This design was run with modified .lib files in place of the original ASAP7 PDK's. Gate delays, capacitances and power were changed (see the excerpt below), so these are not the results of the original ASAP7. The PDK's .lef, .gds and wire RC files are unchanged.

**config.mk**
```make
export PLATFORM = asap7
export DESIGN_NAME = fan_demux
export DESIGN_NICKNAME = d
export VERILOG_FILES = /design/src/rtl/fan_demux.sv
export SDC_FILE = /design/constraint.sdc
export NUM_CORES = 1
export LEC_CHECK = 0
export BUFFER_PORTS_ARGS = -buffer_cell BUFx3_ASAP7_75t_R
export CORE_UTILIZATION = 40
export CORNER = WC
export DETAILED_ROUTE_END_ITERATION = 16
export PLACE_DENSITY = 0.74
export SETUP_SLACK_MARGIN = 2.0
export SYNTH_ARGS = -nofsm -noshare
export SYNTH_HDL_FRONTEND = slang
export SYNTH_SLANG_ARGS = --single-unit
export WC_NLDM_LIB_FILES = /design/modified/asap7sc7p5t_AO_RVT_SS_nldm_211120.lib /design/modified/asap7sc7p5t_INVBUF_RVT_SS_nldm_220122.lib /design/modified/asap7sc7p5t_OA_RVT_SS_nldm_211120.lib /design/modified/asap7sc7p5t_SIMPLE_RVT_SS_nldm_211120.lib /design/modified/asap7sc7p5t_SEQ_RVT_SS_nldm_220123.lib
```
**constraint.sdc**
```tcl
# times in ps, capacitances in fF
create_clock -name clk -period 696 [get_ports clk]
set_clock_uncertainty 10 [all_clocks]
set_input_delay 69.6 -clock clk [delete_from_list [all_inputs] [get_ports clk]]
set_output_delay 69.6 -clock clk [all_outputs]
set_load 5 [all_outputs]
```
**src/rtl/fan_demux.sv**
```systemverilog
// Registered 1-to-LANES write demultiplexer: each lane keeps its last written value,
// and every write raises a one-cycle strobe for the lanes it touched.
module fan_demux #(
    parameter int                      SIGNAL_WIDTH = 8,
    parameter int                      SEL_WIDTH    = 3,
    parameter logic [SIGNAL_WIDTH-1:0] RESET_VALUE  = '0
) (
    input  logic                                      clk,
    input  logic                                      rst,
    input  logic                                      en,
    input  logic [1:0]                                mode,
    input  logic [SEL_WIDTH-1:0]                      selector,
    input  logic [SIGNAL_WIDTH-1:0]                   in,
    output logic [(2**SEL_WIDTH)*SIGNAL_WIDTH-1:0]    out,
    output logic [(2**SEL_WIDTH)-1:0]                 strobe,
    output logic [SEL_WIDTH-1:0]                      last_sel,
    output logic [7:0]                                wr_count
);

    localparam int LANES = 2**SEL_WIDTH;

    typedef enum logic [1:0] {
        MODE_HOLD  = 2'b00,
        MODE_CLEAR = 2'b01,
        MODE_BCAST = 2'b10,
        MODE_RSVD  = 2'b11
    } mode_e;

    logic [LANES-1:0][SIGNAL_WIDTH-1:0] lanes_q, lanes_d;
    logic [LANES-1:0]                   strobe_q, strobe_d;
    logic [SEL_WIDTH-1:0]               last_sel_q, last_sel_d;
    logic [7:0]                         wr_count_q, wr_count_d;

    // en is a plain write enable: every edge with en high is accepted, there is no backpressure.
    always_comb begin
        lanes_d    = lanes_q;
        strobe_d   = '0;
        last_sel_d = last_sel_q;
        wr_count_d = wr_count_q;
        if (en) begin
            last_sel_d = selector;
            wr_count_d = wr_count_q + 8'd1;
            case (mode_e'(mode))
                MODE_BCAST: begin
                    lanes_d  = {LANES{in}};
                    strobe_d = '1;
                end
                MODE_CLEAR: begin
                    lanes_d           = '0;
                    lanes_d[selector] = in;
                    strobe_d[selector] = 1'b1;
                end
                default: begin
                    lanes_d[selector]  = in;
                    strobe_d[selector] = 1'b1;
                end
            endcase
        end
    end

    always_ff @(posedge clk or posedge rst) begin
        if (rst) begin
            lanes_q    <= {LANES{RESET_VALUE}};
            strobe_q   <= '0;
            last_sel_q <= '0;
            wr_count_q <= '0;
        end else begin
            lanes_q    <= lanes_d;
            strobe_q   <= strobe_d;
            last_sel_q <= last_sel_d;
            wr_count_q <= wr_count_d;
        end
    end

    assign out      = lanes_q;
    assign strobe   = strobe_q;
    assign last_sel = last_sel_q;
    assign wr_count = wr_count_q;

endmodule
```
**asap7_excerpts/config.mk**
```make
# Some lines of asap7/config.mk
# A value set with ?= is a default, which the design's own settings replace.
export DONT_USE_CELLS          = *x1p*_ASAP7* *xp*_ASAP7*
export DONT_USE_CELLS          += SDF* ICG*
export IO_PLACER_H             ?= M4
export IO_PLACER_V             ?= M5
export PLACE_DENSITY ?= 0.60
export MIN_ROUTING_LAYER       ?= M2
export MIN_CLK_ROUTING_LAYER   ?= M4
export MAX_ROUTING_LAYER       ?= M7
```
**asap7_excerpts/tech.lef**
```lef
# Some lines of asap7/lef/asap7_tech_1x_201209.lef
LAYER M1
  TYPE ROUTING ;
  DIRECTION VERTICAL ;
  PITCH 0.036 ;
  WIDTH 0.018 ;
END M1
LAYER M2
  TYPE ROUTING ;
  DIRECTION HORIZONTAL ;
  WIDTH 0.018 ;
  PITCH 0.045 0.036 ;
END M2
LAYER M3
  TYPE ROUTING ;
  DIRECTION VERTICAL ;
  PITCH 0.036 ;
  WIDTH 0.018 ;
END M3
LAYER M4
  TYPE ROUTING ;
  DIRECTION HORIZONTAL ;
  PITCH 0.048 ;
  WIDTH 0.024 ;
END M4
LAYER M5
  TYPE ROUTING ;
  DIRECTION VERTICAL ;
  PITCH 0.048 ;
  WIDTH 0.024 ;
END M5
LAYER M6
  TYPE ROUTING ;
  DIRECTION HORIZONTAL ;
  PITCH 0.064 ;
  WIDTH 0.032 ;
END M6
LAYER M7
  TYPE ROUTING ;
  DIRECTION VERTICAL ;
  PITCH 0.064 ;
  WIDTH 0.032 ;
  TYPE ROUTING ;
  DIRECTION VERTICAL ;
END M7
# Some lines of asap7/lef/asap7sc7p5t_28_R_1x_220121a.lef
SITE asap7sc7p5t
  CLASS CORE ;
  SIZE 0.054 BY 0.270 ;
END asap7sc7p5t
```
**asap7_excerpts/setRC.tcl**
```tcl
# Some lines of asap7/setRC.tcl
# kohm/um and fF/um, for estimates until the routed wires are extracted.
set_layer_rc -layer M2 -resistance 4.62311E-02 -capacitance 1.84542E-01
set_layer_rc -layer M3 -resistance 3.63251E-02 -capacitance 1.53955E-01
set_layer_rc -layer M4 -resistance 2.03083E-02 -capacitance 1.89434E-01
set_layer_rc -layer M5 -resistance 1.93005E-02 -capacitance 1.71593E-01
set_layer_rc -layer M6 -resistance 1.18619E-02 -capacitance 1.76146E-01
set_layer_rc -layer M7 -resistance 1.25311E-02 -capacitance 1.47030E-01
set_wire_rc -signal -resistance 3.23151E-02 -capacitance 1.73323E-01
set_wire_rc -clock -resistance 5.13971E-02 -capacitance 1.44549E-01
```
**asap7_excerpts/modified/cells.lib**
```liberty
/* Modified .lib (not the original ASAP7 values) */
/* An excerpt, not the whole library; the values are the modified ones that the flow read. Cells:
   for some kinds of gate, the type with the most total area after synthesis of run 1. Some cells of
   the worst setup path after synthesis of run 1 are included. Delay tables are given for some arcs
   of that path, cut to the rows and columns near its slews and loads. Of an arc's conditions, only
   those that set its delay on the path are kept. The other tables are samples, cut to their first
   index points. Units and nominal conditions, the same in each file, are given once. Everything
   else is left out. */
/* /design/modified/asap7sc7p5t_AO_RVT_SS_nldm_211120.lib (modified) */
library (asap7sc7p5t_AO_RVT_SS_nldm_211120) {
  delay_model : table_lookup;
  capacitive_load_unit (1,ff);
  leakage_power_unit : "1pW";
  time_unit : "1ps";
  voltage_unit : "1V";
  input_threshold_pct_fall : 50;
  input_threshold_pct_rise : 50;
  nom_voltage : 0.63;
  output_threshold_pct_fall : 50;
  output_threshold_pct_rise : 50;
  slew_lower_threshold_pct_fall : 10;
  slew_lower_threshold_pct_rise : 10;
  slew_upper_threshold_pct_fall : 90;
  slew_upper_threshold_pct_rise : 90;
  lu_table_template (delay_template_7x7_x1) {
    variable_1 : input_net_transition;
    variable_2 : total_output_net_capacitance;
  }
  power_lut_template (power_template_7x7_x1) {
    variable_1 : input_transition_time;
    variable_2 : total_output_net_capacitance;
  }
  cell (AO32x1_ASAP7_75t_R) {
    area : 0.11664;
    leakage_power () {
      value : 1618.69;
    }
    pin (Y) {
      direction : output;
      function : "(A1 * A2 * A3) + (B1 * B2)";
      timing () {
        related_pin : "A1";
        timing_sense : positive_unate;
        timing_type : combinational;
        cell_rise (delay_template_7x7_x1) {
          index_1 ("5, 10, 20");
          index_2 ("0.72, 1.44, 2.88");
          values ( \
            "43.4486, 51.3452, 65.1481", \
            "45.2763, 53.1933, 66.9492", \
            "49.386, 57.2869, 71.0634" \
          );
        }
      }
      internal_power () {
        related_pin : "B2";
        when : "(!A1 * !A2 * !A3 * B1)";
        rise_power (power_template_7x7_x1) {
          index_1 ("5, 10, 20");
          index_2 ("0.72, 1.44");
          values ( \
            "0.0648015, 0.066801", \
            "0.0636969, 0.0657797", \
            "0.0621953, 0.0640538" \
          );
        }
      }
    }
    pin (A1) {
      direction : input;
      capacitance : 0.410941;
      rise_capacitance : 0.408413;
      fall_capacitance : 0.410941;
    }
    pin (A2) {
      direction : input;
      capacitance : 0.336912;
      rise_capacitance : 0.336912;
      fall_capacitance : 0.334551;
    }
    pin (A3) {
      direction : input;
      capacitance : 0.379416;
      rise_capacitance : 0.379416;
      fall_capacitance : 0.376054;
    }
    pin (B1) {
      direction : input;
      capacitance : 0.365545;
      rise_capacitance : 0.365545;
      fall_capacitance : 0.365338;
    }
    pin (B2) {
      direction : input;
      capacitance : 0.328323;
      rise_capacitance : 0.328323;
      fall_capacitance : 0.324636;
    }
  }
}
/* /design/modified/asap7sc7p5t_INVBUF_RVT_SS_nldm_220122.lib (modified) */
library (asap7sc7p5t_INVBUF_RVT_SS_nldm_211120) {
  lu_table_template (delay_template_7x7_x1) {
    variable_1 : input_net_transition;
    variable_2 : total_output_net_capacitance;
  }
  power_lut_template (power_template_7x7_x1) {
    variable_1 : input_transition_time;
    variable_2 : total_output_net_capacitance;
  }
  cell (BUFx2_ASAP7_75t_R) {
    area : 0.0729;
    leakage_power () {
      value : 2432.81;
    }
    pin (Y) {
      direction : output;
      function : "A";
      timing () {
        related_pin : "A";
        timing_sense : positive_unate;
        timing_type : combinational;
        cell_rise (delay_template_7x7_x1) {
          index_1 ("5, 10, 20");
          index_2 ("1.44, 2.88, 5.76");
          values ( \
            "24.4071, 29.7048, 39.3654", \
            "26.3042, 31.6256, 41.1868", \
            "29.897, 35.1704, 44.8399" \
          );
        }
      }
    }
    pin (A) {
      direction : input;
      capacitance : 0.501435;
      rise_capacitance : 0.501435;
      fall_capacitance : 0.501311;
    }
  }
  cell (INVx1_ASAP7_75t_R) {
    area : 0.04374;
    leakage_power () {
      value : 530.369;
    }
    pin (Y) {
      direction : output;
      function : "!A";
      timing () {
        related_pin : "A";
        timing_sense : negative_unate;
        timing_type : combinational;
        cell_rise (delay_template_7x7_x1) {
          index_1 ("20, 40, 80");
          index_2 ("2.88, 5.76");
          values ( \
            "49.5434, 80.6187", \
            "62.3708, 93.5361", \
            "84.3716, 119.21" \
          );
        }
      }
      internal_power () {
        related_pin : "A";
        rise_power (power_template_7x7_x1) {
          index_1 ("5, 10, 20");
          index_2 ("0.72, 1.44");
          values ( \
            "0.10259, 0.104174", \
            "0.0996572, 0.101915", \
            "0.0962969, 0.0978576" \
          );
        }
      }
    }
    pin (A) {
      direction : input;
      capacitance : 0.416712;
      rise_capacitance : 0.416712;
      fall_capacitance : 0.416241;
    }
  }
}
/* /design/modified/asap7sc7p5t_OA_RVT_SS_nldm_211120.lib (modified) */
library (asap7sc7p5t_OA_RVT_SS_nldm_211120) {
  lu_table_template (delay_template_7x7_x1) {
    variable_1 : input_net_transition;
    variable_2 : total_output_net_capacitance;
  }
  cell (OA21x2_ASAP7_75t_R) {
    area : 0.10206;
    leakage_power () {
      value : 2420.81;
    }
    pin (Y) {
      direction : output;
      function : "(A1 * B) + (A2 * B)";
      timing () {
        related_pin : "A1";
        timing_sense : positive_unate;
        timing_type : combinational;
        cell_rise (delay_template_7x7_x1) {
          index_1 ("5, 10");
          index_2 ("1.44, 2.88, 5.76");
          values ( \
            "33.821, 40.3194, 51.6618", \
            "35.5358, 42.0432, 53.3893" \
          );
        }
      }
    }
    pin (A1) {
      direction : input;
      capacitance : 0.482225;
      rise_capacitance : 0.477831;
      fall_capacitance : 0.482225;
    }
    pin (A2) {
      direction : input;
      capacitance : 0.510349;
      rise_capacitance : 0.510349;
      fall_capacitance : 0.509616;
    }
    pin (B) {
      direction : input;
      capacitance : 0.499712;
      rise_capacitance : 0.499712;
      fall_capacitance : 0.494014;
    }
  }
}
/* /design/modified/asap7sc7p5t_SIMPLE_RVT_SS_nldm_211120.lib (modified) */
library (asap7sc7p5t_SIMPLE_RVT_SS_nldm_211120) {
  lu_table_template (delay_template_7x7_x1) {
    variable_1 : input_net_transition;
    variable_2 : total_output_net_capacitance;
  }
  cell (AND2x2_ASAP7_75t_R) {
    area : 0.08748;
    leakage_power () {
      value : 2529.48;
    }
    pin (Y) {
      direction : output;
      function : "(A * B)";
    }
    pin (A) {
      direction : input;
      capacitance : 0.420646;
      rise_capacitance : 0.420646;
      fall_capacitance : 0.410925;
    }
    pin (B) {
      direction : input;
      capacitance : 0.460965;
      rise_capacitance : 0.460495;
      fall_capacitance : 0.460965;
    }
  }
  cell (AND3x1_ASAP7_75t_R) {
    area : 0.08748;
    pin (Y) {
      direction : output;
      function : "(A * B * C)";
      timing () {
        related_pin : "B";
        timing_sense : positive_unate;
        timing_type : combinational;
        cell_rise (delay_template_7x7_x1) {
          index_1 ("80, 160, 320");
          index_2 ("0.72, 1.44, 2.88");
          values ( \
            "50.2204, 56.3708, 66.9506", \
            "61.7371, 68.109, 78.8727", \
            "78.5782, 85.5205, 96.8217" \
          );
        }
      }
    }
    pin (A) {
      direction : input;
      capacitance : 0.515748;
      rise_capacitance : 0.514223;
      fall_capacitance : 0.515748;
    }
    pin (B) {
      direction : input;
      capacitance : 0.480465;
      rise_capacitance : 0.480465;
      fall_capacitance : 0.471865;
    }
    pin (C) {
      direction : input;
      capacitance : 0.479722;
      rise_capacitance : 0.479722;
      fall_capacitance : 0.46946;
    }
  }
  cell (NAND2x2_ASAP7_75t_R) {
    area : 0.1458;
    leakage_power () {
      value : 2345.76;
    }
    pin (Y) {
      direction : output;
      function : "(!A) + (!B)";
      timing () {
        related_pin : "A";
        timing_sense : negative_unate;
        timing_type : combinational;
        cell_rise (delay_template_7x7_x1) {
          index_1 ("5, 10");
          index_2 ("1.44, 2.88, 5.76");
          values ( \
            "14.9788, 19.7408, 29.1277", \
            "16.5753, 21.4107, 30.8339" \
          );
        }
      }
    }
    pin (A) {
      direction : input;
      capacitance : 1.41506;
      rise_capacitance : 1.41506;
      fall_capacitance : 1.36696;
    }
    pin (B) {
      direction : input;
      capacitance : 1.50965;
      rise_capacitance : 1.50965;
      fall_capacitance : 1.50783;
    }
  }
  cell (NOR2x1_ASAP7_75t_R) {
    area : 0.08748;
    leakage_power () {
      value : 1352.53;
    }
    pin (Y) {
      direction : output;
      function : "(!A * !B)";
      timing () {
        related_pin : "A";
        timing_sense : negative_unate;
        timing_type : combinational;
        cell_rise (delay_template_7x7_x1) {
          index_1 ("5, 10");
          index_2 ("0.72, 1.44, 2.88");
          values ( \
            "22.0326, 29.3798, 43.9137", \
            "24.6113, 32.013, 46.6067" \
          );
        }
      }
    }
    pin (A) {
      direction : input;
      capacitance : 0.789772;
      rise_capacitance : 0.766997;
      fall_capacitance : 0.789772;
    }
    pin (B) {
      direction : input;
      capacitance : 0.802749;
      rise_capacitance : 0.802749;
      fall_capacitance : 0.801302;
    }
  }
  cell (OR3x1_ASAP7_75t_R) {
    area : 0.08748;
    leakage_power () {
      value : 985.427;
    }
    pin (Y) {
      direction : output;
      function : "(A) + (B) + (C)";
      timing () {
        related_pin : "A";
        timing_sense : positive_unate;
        timing_type : combinational;
        cell_rise (delay_template_7x7_x1) {
          index_1 ("5, 10");
          index_2 ("0.72, 1.44, 2.88");
          values ( \
            "20.7909, 26.0579, 36.1507", \
            "22.6757, 27.9687, 38.109" \
          );
        }
      }
    }
    pin (A) {
      direction : input;
      capacitance : 0.527212;
      rise_capacitance : 0.527212;
      fall_capacitance : 0.526501;
    }
    pin (B) {
      direction : input;
      capacitance : 0.490467;
      rise_capacitance : 0.484137;
      fall_capacitance : 0.490467;
    }
    pin (C) {
      direction : input;
      capacitance : 0.490967;
      rise_capacitance : 0.48239;
      fall_capacitance : 0.490967;
    }
  }
  cell (TIEHIx1_ASAP7_75t_R) {
    area : 0.04374;
    leakage_power () {
      value : 0.959242;
    }
    pin (H) {
      direction : output;
      function : "1";
    }
  }
  cell (XNOR2x2_ASAP7_75t_R) {
    area : 0.16038;
    leakage_power () {
      value : 3411.16;
    }
    pin (Y) {
      direction : output;
      function : "(A * B) + (!A * !B)";
      timing () {
        related_pin : "B";
        timing_sense : negative_unate;
        timing_type : combinational;
        when : "!A";
        cell_fall (delay_template_7x7_x1) {
          index_1 ("10, 20, 40, 80");
          index_2 ("1.44, 2.88, 5.76");
          values ( \
            "80.4563, 88.9826, 102.709", \
            "85.0463, 93.5552, 107.302", \
            "93.2754, 101.798, 115.532", \
            "105.021, 113.495, 127.226" \
          );
        }
      }
    }
    pin (A) {
      direction : input;
      capacitance : 0.61349;
      rise_capacitance : 0.612936;
      fall_capacitance : 0.61349;
    }
    pin (B) {
      direction : input;
      capacitance : 0.583978;
      rise_capacitance : 0.583978;
      fall_capacitance : 0.526081;
    }
  }
}
/* /design/modified/asap7sc7p5t_SEQ_RVT_SS_nldm_220123.lib (modified) */
library (asap7sc7p5t_SEQ_RVT_SS_nldm_220123) {
  lu_table_template (delay_template_7x7) {
    variable_1 : input_net_transition;
    variable_2 : total_output_net_capacitance;
  }
  power_lut_template (passive_power_template_7x1) {
    variable_1 : input_transition_time;
  }
  cell (DFFASRHQNx1_ASAP7_75t_R) {
    area : 0.37908;
    leakage_power () {
      value : 3123.42;
    }
    pin (QN) {
      direction : output;
      function : "IQN";
      timing () {
        related_pin : "CLK";
        timing_sense : non_unate;
        timing_type : rising_edge;
        cell_fall (delay_template_7x7) {
          index_1 ("5, 10");
          index_2 ("0.72, 1.44, 2.88");
          values ( \
            "90.7902, 101.359, 117.4", \
            "92.8605, 103.453, 119.497" \
          );
        }
      }
    }
    pin (CLK) {
      direction : input;
      capacitance : 0.381904;
      rise_capacitance : 0.381904;
      fall_capacitance : 0.381388;
      internal_power () {
        when : "(!D * !RESETN * !SETN * !QN)";
        rise_power (passive_power_template_7x1) {
          index_1 ("5, 10, 20");
          values ( \
            "0.220759, 0.219124, 0.216534" \
          );
        }
      }
    }
    pin (D) {
      direction : input;
      capacitance : 0.464474;
      rise_capacitance : 0.464474;
      fall_capacitance : 0.45909;
    }
    pin (RESETN) {
      direction : input;
      capacitance : 0.619542;
      rise_capacitance : 0.619542;
      fall_capacitance : 0.616938;
    }
    pin (SETN) {
      direction : input;
      capacitance : 0.903241;
      rise_capacitance : 0.903241;
      fall_capacitance : 0.902792;
    }
    ff (IQN,IQNN) {
      clear : "!SETN";
      clocked_on : "CLK";
      next_state : "!D";
      preset : "!RESETN";
    }
  }
}
```
Results with the modified .lib:
* Yosys cells after proc, flatten, opt, wreduce, memory -nomap -nowiden *
Index checks and enable logic that the tools add are counted.

operators by class
  muxes and demuxes = 8
  bitwise logic cells = 1
  add/subtract/negate cells = 1
  order comparisons = 2
  div/mod/pow operators = 0
  reduce and logical (&&, ||, !) cells = 1
  multipliers = 0
  eq/ne operators = 2
  shift operators = 0

operators by type and width
  operator             number
  $pmux 64 s2          1
  $and 64x64->64       1
  $bwmux 64            1
  $demux 8 s3          1
  $mux 8               3
  $add 8x1->8 const B  1
  $lt 3x4->1 const B   1
  $demux 1 s3          1
  $ge 3x1->1 const B   1
  $eq 2x1->1 const B   1
  $eq 2x2->1 const B   1
  $logic_and 1x1->1    1
  $mux 1               1

word-level totals
  RAM bits = 0
  ROM bits = 0
  latch bits = 0
  word-level logic and storage cells = 26
  input port bits = 16
  memories = 0
  flip-flop bits (word level) = 83

* Depth between registers and ports, before layout *
Gate-level depths: netlist of run 1.

  word-level depth = 6
  gate-level depth with buffers = 6
  gate-level depth less buffers = 4

* Worst setup path after synthesis of run 1 *
OpenSTA, ideal clock, no wires.

  kind = reg-to-reg
  from = register wr_count_q[0] (netlist: wr_count[0])
  to = register wr_count_q[2] (netlist: wr_count[2])
  data required time = 670.1 ps
  setup time = 15.9 ps
  arrival = 355.6 ps
  stages on the path, launching flop included = 4
  slack = 314.5 ps
  path buffers = 0
  path through = DFFASRHQNx1 -> INVx1 -> AND3x1 -> XNOR2x2

between the ends
  longest elaborated chain between the ends = 1

ends and longest elaborated chain
  element                 RTL line  text
  from (decl)             32        logic [7:0] wr_count_q, wr_count_d;
  from (signal assigned)  71        wr_count_q <= wr_count_d;
  $add 8x1->8             42        wr_count_d = wr_count_q + 8'd1;

Every way passes these cells.
A chain may end at the register's enable or synchronous reset.

* Worst setup path after layout of run 1 *
  from = register wr_count_q[3] (netlist: wr_count[3])
  to = output wr_count[3]

RTL lines
  element    RTL line  text
  to (decl)  17        output logic [7:0] wr_count

No word-level cell between the ends.

* Use of the excerpt's cells after synthesis of run 1 *
instances and area
  cell type                      number  total area (µm²)
  DFFASRHQNx1                    83      31.464
  AO32x1                         64      7.465
  INVx1                          85      3.718
  BUFx2                          43      3.135
  NAND2x2                        7       1.021
  XNOR2x2                        4       0.642
  OR3x1                          6       0.525
  OA21x2                         5       0.510
  AND2x2                         2       0.175
  AND3x1                         2       0.175
  NOR2x1                         2       0.175
  TIEHIx1                        1       0.044
  types not in the excerpt (11)  53      5.336
  all cells                      357     54.383

* Worst setup path after synthesis of run 1, arc by arc *
OpenSTA, ideal clock, no wires.

launch
  kind = reg-to-reg
  clock arrival at the launching flip-flop = 0.0 ps

arcs
  cell type    pins       transitions   input slew (ps)  output load (fF)  cell delay (ps)
  DFFASRHQNx1  CLK to QN  rise to fall  0.0              1.94              104.8
  INVx1        A to Y     fall to rise  56.7             5.48              101.1
  AND3x1       B to Y     rise to rise  146.9            1.35              65.4
  XNOR2x2      B to Y     rise to fall  32.1             0.46              84.2

end of the path
  arrival = 355.6 ps
  data required time = 670.1 ps
  slack = 314.5 ps

Results with the modified .lib:
==> results.py, run 1 <==
metrics = {
    "run_status": {
        "outcome": "finished, final reports clean",
    },
    "clock_network": {
        "worstSkewPairLatency_ps": 90,
        "ctsResizeCount": 0,
        "numClockSinks": 83,
        "ctsLongestPathBuffers": 2,
        "clk_pin_slew_ps": 31,
        "cts_tree": "done",
        "ctsHoldBuffers": 0,
        "root_buffer": "BUFx4",
        "cts_made_buffers": 9,
        "cts_setup_buffers": 0,
        "htree_levels": 3,
    },
    "critical_path": {
        "reg2reg_from": "wr_count[0]",
        "reg2regPathDepth": 3,
        "worstPathRequired_ps": 616,
        "startpoint_type": "flip-flop",
        "cp-startpoint": "wr_count[3]",
        "crit_arrival_ps": 329,
        "crit_type": "reg -> out",
        "end_kind": "output port",
        "cp_max_fo": 5,
    },
    "die": {
        "initial_core_util_pct": 41.3,
        "die_h_um": 13.7,
        "coreArea_um2": 132,
        "rows": 42,
        "die_w_um": 13.7,
        "ios": 99,
        "dieArea_um2": 187,
    },
    "timing": {
        "slew_violations": 0,
        "hold_viol": 0,
        "layout_setup_ws_ps": 288,
        "fin_crit_sh_pct": 58.7,
        "setup_viol": 0,
        "fin_crit_ps": 408,
        "worst_pin_slew_ps": 261,
        "grt_setup_unrepaired": "false",
        "finalSetupTns_ps": 0,
        "maxSlewHeadroom_pct": 18.3,
        "fmax_mhz": 2450,
    },
    "drt": {
        "wl_per_cell_um": 2.03,
        "route.detailed.drc": 0,
        "via_per_inst": 6.52,
        "drt_iter0_drc": 105,
        "routed_wl_mm": 1.14,
        "drtPass1Iterations": 4,
        "num_vias": 3653,
        "ant_nets": 0,
    },
    "logic_synthesis": {
        "netlist_top_cells_count": "INVx1, DFFASRHQNx1, AO32x1",
        "synth_seq_area_share_pct": 57.9,
        "synth_cell_types": 23,
        "syn_inst": 357,
        "ys_ff_latch": 83,
        "syn_avg_cell_area_um2": 0.152,
        "synth_top_area_share_pct": 57.9,
        "synth_top_cell_by_area": "DFFASRHQNx1",
        "yosysMostFrequentCell": "INVx1",
        "synthFlopType": "DFFASRHQNx1",
        "synthTopCellsByArea": "DFFASRHQNx1, AO32x1, INVx1, BUFx2, BUFx3",
        "yosysWarnings": 1,
        "syn_area_um2": 54.4,
        "async_flop_share_pct": 100,
    },
    "finish": {
        "fillCellCount": 672,
        "n_antenna_cell": 0,
        "multiInputGateArea_um2": 12.4,
        "postLayoutCoreUtil_pct": 48.6,
        "nets": 490,
        "ff_latch_area_um2": 31.5,
        "drive_gt1_share_pct": 28.6,
        "syn2layout_area_growth_pct": 17.7,
    },
    "power": {
        "sw_frac_of_total_pct": 38.2,
        "peakVddDrop_mv": 1.05,
        "pwr-share-seq_pct": 45.3,
        "p_comb_share_pct": 37.8,
        "intPower_mw": 0.169,
        "clkPwrFrac_pct": 16.9,
        "p_leak_nw": 567,
        "p_switching_mw": 0.105,
        "powerDensity_nw_per_um2": 4290,
    },
    "global_route": {
        "overflow": 0,
        "grt_pass1_vias": 3341,
        "grt_usage_pct": 7.77,
        "grt_pass1_wl_mm": 1.74,
        "grt_max_degree": 65,
    },
    "flow_run": {
        "cap_violations": 0,
    },
    "placement": {
        "dpl_worst_slack_ps": 234,
        "place_congestion": 0.535,
        "place_hpwl_um": 822,
        "io_buffers": 98,
    },
    "worst_hold_path": {
        "min_path_type": "in -> async",
    },
}
-- power groups by stage --
stage / clock (mW) / sequential (mW) / combinational [mW]
final: 0.0464 / 0.124 / 0.104
after global routing: 0.0509 / 0.126 / 0.108
after CTS: 0.0473 / 0.125 / 0.105
after detailed placement: 0 / 0.127 / 0.104
after global placement: 0 / 0.127 / 0.103
after floorplan: 0 / 0.126 / 0.0855
-- cell type report --
| cell class | instances | area share, % |
|---|---|---|
| Clock buffer | 10 | 1.71 |
| Timing Repair Buffer | 100 | 13.6 |
| Inverter | 89 | 6.36 |
| Tap cell | 84 | 3.83 |
| Sequential cell | 83 | 49.2 |
| Clock inverter | 3 | 0.205 |
| Multi-Input combinational cell | 108 | 19.4 |
| Tie cell | 83 | 5.67 |
-- routing by layer --
| layer | track usage, % | wire length, um |
|---|---|---|
| M3 | 15.0 | 543 |
| M2 | 16.4 | 376 |
| M6 | 0 | 0 |
| M4 | 3.79 | 165 |
| M5 | 3.30 | 51 |
| M7 | 0 | 0 |
-- final timing paths --
path,to,slack [ps]
max in group asynchronous,out[54],469
min in group clk,out[45],16
setup reg to reg,wr_count[5],315
hold / removal,wr_count[4],8
setup / recovery,wr_count[3],288
hold reg to reg,wr_count[6],120
-- cell usage in the layout, fill, tap and decap left out, drive strengths merged --
master     netlist  routed
OR3              7       7
XNOR2            6       6
TIEHI            1      83
OAI21            2       2
AO32            64      64
INV             89      92
NOR2             2       2
NAND2           11      11
OA21             5       5
DFFASRHQN       83      83
OR5              1       1
BUF             76     110
AND3             2       2
AND2             2       2
OR4              4       4
OR2              2       2
-- sequential cells by signal, summed over array words and instances, names as in the netlist --
| signal | count |
|---|---|
| last_sel | 3 |
| wr_count | 8 |
| out | 64 |
| strobe | 8 |
-- metrics by stage --
stage | std cells | total power, mW | cell area, um^2 | hold WS [ps]
after floorplan | 439 | 0.212 | 58.0 | 86.2
after global routing | 560 | 0.285 | 64.0 | 4.20
final | 560 | 0.275 | 64.0 | 7.78
after detailed placement | 547 | 0.231 | 62.8 | 117
after CTS | 560 | 0.276 | 64.0 | 9.27
after global placement | 547 | 0.230 | 62.8 | 116
-- cell families after synthesis --
| family | Yosys count | share of synthesized area [%] |
|---|---|---|
| other cells | 1 | 0.0804 |
| simple gates | 31 | 5.92 |
| buf+inv | 165 | 19.2 |
| flops | 83 | 57.9 |
| compound gates | 71 | 15.1 |
| xor+xnor | 6 | 1.82 |
-- worst max-delay path, stage by stage (launching register included) --
cell and delay (ps):
DFFASRHQNx1 132, INVx1 56, BUFx3 49
(Power assumes the default switching activity.)
==> run 2, diff against run 1 <==
clock period = 430 ps   (was 696 ps; I/O delays follow)
Results with the modified .lib:
==> run 2 against run 1 <==
Compared with the run above: utilization grew 1.2 points; hold slack got worse by 2.8 ps; clock-buffer cell count is the same; critical path type is now reg -> reg; critical endpoint is now wr_count[7].
==> results.py, run 2 (same netlist as run 1, synthesis figures left out) <==
metrics = {
    "clock_network": {
        "cts_tree": "done",
        "ctsLongestPathBuffers": 2,
        "clk_pin_slew_ps": 35,
        "htree_levels": 3,
        "numClockSinks": 83,
        "worstSkewPairLatency_ps": 92,
        "root_buffer": "BUFx4",
        "ctsResizeCount": 0,
        "cts_made_buffers": 9,
    },
    "die": {
        "dieArea_um2": 187,
        "coreArea_um2": 132,
        "ios": 99,
        "rows": 42,
        "die_w_um": 13.7,
        "initial_core_util_pct": 41.3,
        "die_h_um": 13.7,
    },
    "drt": {
        "routed_wl_mm": 1.10,
        "drtPass1Iterations": 4,
        "drt_iter0_drc": 141,
        "num_vias": 3607,
        "ant_nets": 0,
        "wl_per_cell_um": 1.91,
        "via_per_inst": 6.25,
        "route.detailed.drc": 0,
    },
    "finish": {
        "nets": 504,
        "n_antenna_cell": 0,
        "design_area_um2": 65.6,
        "drive_gt1_share_pct": 31.6,
        "syn2layout_area_growth_pct": 20.6,
        "largest_reg_flops": 64,
        "layout_common_cells": "BUFx3, INVx1, DFFASRHQNx1, TIEHIx1, AO32x1",
        "layout_commonest_cell": "BUFx3",
    },
    "power": {
        "powerDensity_nw_per_um2": 7000,
        "peakVddDrop_mv": 2.06,
        "p_leak_nw": 595,
        "total_power_mw": 0.459,
    },
    "critical_path": {
        "cp_slowest_cell": "DFFASRHQNx1",
        "worstPathRequired_ps": 474,
        "crit_type": "reg -> reg",
        "startpoint_type": "flip-flop",
        "cp_max_fo": 5,
        "crit_arrival_ps": 432,
        "path_cells": "OR4x1 > OR5x1 > XNOR2x1",
        "slowest_delay_ps": 127,
        "end_kind": "flip-flop",
    },
    "timing": {
        "fin_crit_ps": 388,
        "slew_violations": 0,
        "fin_crit_sh_pct": 90.3,
        "layout_setup_ws_ps": 41.9,
        "hold_viol": 0,
        "fmax_mhz": 2580,
        "maxSlewHeadroom_pct": 39.1,
        "setup_viol": 0,
        "grt_setup_unrepaired": "false",
        "worst_pin_slew_ps": 195,
    },
    "worst_hold_path": {
        "min_path_type": "in -> reg",
    },
    "placement": {
        "io_buffers": 98,
        "place_congestion": 0.531,
        "dpl_worst_slack_ps": -2.66,
        "place_hpwl_um": 804,
        "place_area_um2": 63.0,
    },
    "run_status": {
        "outcome": "finished, final reports clean",
    },
    "global_route": {
        "grt_max_degree": 65,
        "grt_pass1_wl_mm": 1.72,
        "overflow": 0,
        "grt_pass1_vias": 3445,
        "grt_usage_pct": 7.59,
    },
    "flow_run": {
        "cap_violations": 0,
    },
}
==> run 2: cell count changes in the layout (fill, tap and decap cells not counted) <==
cell | before | now
BUFx2 | 1 | 14
BUFx3 | 99 | 98
INVx5 | 0 | 3
INVx1 | 87 | 84
BUFx6f | 0 | 1
BUFx10 | 0 | 1
BUFx5 | 0 | 1
BUFx8 | 1 | 0
INVx4 | 2 | 5
==> run 2: metrics by stage <==
step / util [%] / hold slack (ps) / setup TNS (ps) / instances
after global placement: 47.8 / 80.4 / 0 / 548
after CTS: 49.8 / 2.80 / 0 / 577
after floorplan: - / 59.6 / 0 / 439
final: 49.8 / 4.96 / 0 / 577
after detailed placement: 47.8 / 79.6 / -13.2 / 548
after global routing: 49.8 / 1.04 / 0 / 577
==> run 2: layer usage <==
layer	vias up	GRT usage (%)	routed length, um
M1	1302	-	-
M2	1941	16.9	373
M3	308	14.2	513
M4	56	3.90	172
M5	0	2.55	43
M6	0	0	0
M7	-	0	0
==> run 2: critical path, delay by kind of cell (launching register included) <==
kind	cells	cell delay [ps]
xor gates and xnor gates	1	31
and+or+nand+nor	2	182
DFF	1	127
==> run 2: layout make-up <==
class	instances	area, um^2
inverter	89	4.08
multi-input combinational	108	12.4
tap	84	2.45
sequential	83	31.5
clock inverter	6	0.554
tie	83	3.63
fill	681	66.1
clock buffer	10	1.12
timing repair buffer	114	9.86
==> run 2: final timing paths <==
check / startpoint / end / slack (ps) / cells after the start
max: wr_count[0] / wr_count[7] / 42 / 3
min: selector[0] / strobe[0] / 5 / 3
max reg2reg: wr_count[0] / wr_count[7] / 42 / 3
max in group asynchronous: rst / out[18] / 236 / 5
min reg2reg: wr_count[1] / wr_count[1] / 121 / 2
min in group asynchronous: rst / out[61] / 22 / 4
==> run 2: repair_timing <==
item,in CTS,in global routing
hold buffers,13,0
hold endpoints to repair,107,0
setup buffers,0,0
==> run 2: power breakdown <==
part | switching, mW | internal [mW]
registers | 0.0123 | 0.189
logic | 0.109 | 0.0590
clock network | 0.0567 | 0.0327
total | 0.178 | 0.281
==> run 3, diff against run 2 <==
RECOVER_POWER = 50   (was default)
Results with the modified .lib:
==> run 3 against run 2 <==
Compared with the run above: total power decreased by 0.51%; cell count unchanged; the flow now finishes with violations (slew limit); critical path type unchanged; largest power group unchanged; sequential power about the same; largest cell class unchanged.
==> results.py, run 3 (same netlist as run 1, synthesis figures left out) <==
metrics = {
    "drt": {
        "drtPass1Iterations": 4,
        "num_vias": 3623,
        "wl_per_cell_um": 1.92,
        "drt_iter0_drc": 160,
        "ant_nets": 0,
        "route.detailed.drc": 0,
        "via_per_inst": 6.28,
        "routed_wl_mm": 1.11,
    },
    "clock_network": {
        "ctsResizeCount": 0,
        "htree_levels": 3,
        "cts_tree": "done",
        "ctsLongestPathBuffers": 2,
        "worstSkewPairLatency_ps": 92,
        "root_buffer": "BUFx4",
        "numClockSinks": 83,
        "clk_pin_slew_ps": 35,
        "cts_made_buffers": 9,
    },
    "placement": {
        "place_area_um2": 63.0,
        "place_congestion": 0.531,
        "io_buffers": 98,
        "dp_cells": 548,
        "place_hpwl_um": 804,
    },
    "timing": {
        "slew_violations": 42,
        "fin_crit_ps": 387,
        "hold_viol": 0,
        "fin_crit_sh_pct": 90.1,
        "fmax_mhz": 2580,
        "grt_setup_unrepaired": "false",
        "maxSlewHeadroom_pct": -27.6,
        "worst_pin_slew_ps": 408,
        "setup_viol": 0,
    },
    "flow_run": {
        "cap_violations": 0,
    },
    "finish": {
        "layout_common_cells": "INVx1, DFFASRHQNx1, TIEHIx1",
        "layout_commonest_cell": "INVx1",
        "drive_gt1_share_pct": 30.0,
        "instances_no_fill": 577,
        "nets": 504,
        "design_area_um2": 64.7,
        "largest_reg_flops": 64,
        "n_antenna_cell": 0,
        "syn2layout_area_growth_pct": 18.9,
    },
    "critical_path": {
        "cp_max_fo": 5,
        "cp_slowest_cell": "DFFASRHQNx1",
        "crit_arrival_ps": 439,
        "slowest_delay_ps": 127,
        "startpoint_type": "flip-flop",
        "end_kind": "flip-flop",
        "r2r_slack_ps": 43,
        "path_cells": "OR4x1 > OR3x1 > XNOR2x2",
        "worstPathRequired_ps": 482,
        "crit_type": "reg -> reg",
    },
    "power": {
        "p_leak_nw": 560,
        "peakVddDrop_mv": 2.05,
        "powerDensity_nw_per_um2": 7060,
    },
    "die": {
        "ios": 99,
        "die_w_um": 13.7,
        "die_h_um": 13.7,
        "dieArea_um2": 187,
        "rows": 42,
        "initial_core_util_pct": 41.3,
        "coreArea_um2": 132,
    },
    "run_status": {
        "violations": "slew limit",
        "outcome": "finished, violations left",
    },
    "worst_hold_path": {
        "min_path_type": "in -> reg",
    },
    "global_route": {
        "grt_pass1_vias": 3445,
        "grt_max_degree": 65,
        "overflow": 0,
        "grt_pass1_wl_mm": 1.72,
        "grt_usage_pct": 7.59,
    },
}
==> run 3: report_power, final <==
part,switching (mW),total (mW),internal (mW)
clock network,0.0566,0.0893,0.0327
registers,0.0122,0.201,0.189
logic,0.108,0.166,0.0573
total,0.177,0.457,0.279
==> run 3: final cells by class <==
| cell class | instances | area, um^2 |
|---|---|---|
| tie cells | 83 | 3.63 |
| multi-input cells | 108 | 12.0 |
| repair buffers | 114 | 9.43 |
| inverters | 89 | 4.01 |
| flip-flops and latches | 83 | 31.5 |
| well taps | 84 | 2.45 |
| fillers | 701 | 67.0 |
| clock buffers | 10 | 1.12 |
| clock inverters | 6 | 0.554 |
==> run 3: timing repair <==
action	4_1_cts	5_1_grt
hold buffers	13	0
endpoints found under the hold margin	107	0
setup buffers	0	0
==> run 3: metal layers <==
layer | GRT usage (%) | wire, um | part of all wire (%) | vias to the layer above
M4 | 3.90 | 169 | 15 | 58
M5 | 2.55 | 39 | 3.5 | 0
M3 | 14.2 | 523 | 47 | 304
M7 | 0 | 0 | 0 | -
M6 | 0 | 0 | 0 | 0
M2 | 16.9 | 376 | 34 | 1959
M1 | - | - | - | 1302
==> run 3: final timing paths <==
kind	from	end	cells after the start
min	en	last_sel[2]	4
max	wr_count[0]	wr_count[5]	3
max reg2reg	wr_count[0]	wr_count[5]	3
max in group asynchronous	rst	wr_count[1]	5
min reg2reg	wr_count[1]	wr_count[1]	2
min in group asynchronous	rst	out[61]	4
==> run 3: metrics by stage <==
step	setup TNS, ps	hold WS [ps]	power (mW)	setup slack, ps	util (%)
after detailed placement	-13.2	79.6	0.374	-2.66	47.8
after CTS	0	2.80	0.462	37.9	49.8
after floorplan	0	59.6	0.342	48.5	-
final	0	11.3	0.457	42.6	49.1
after global placement	0	80.4	0.372	6.09	47.8
after global routing	0	5.31	0.474	23.2	49.1
==> run 3: worst max-delay path, delay by kind of cell (launching register included) <==
kind	cells	cell delay, ps
XOR/XNOR	1	68
flip-flops	1	127
AND/OR/NAND/NOR	2	152
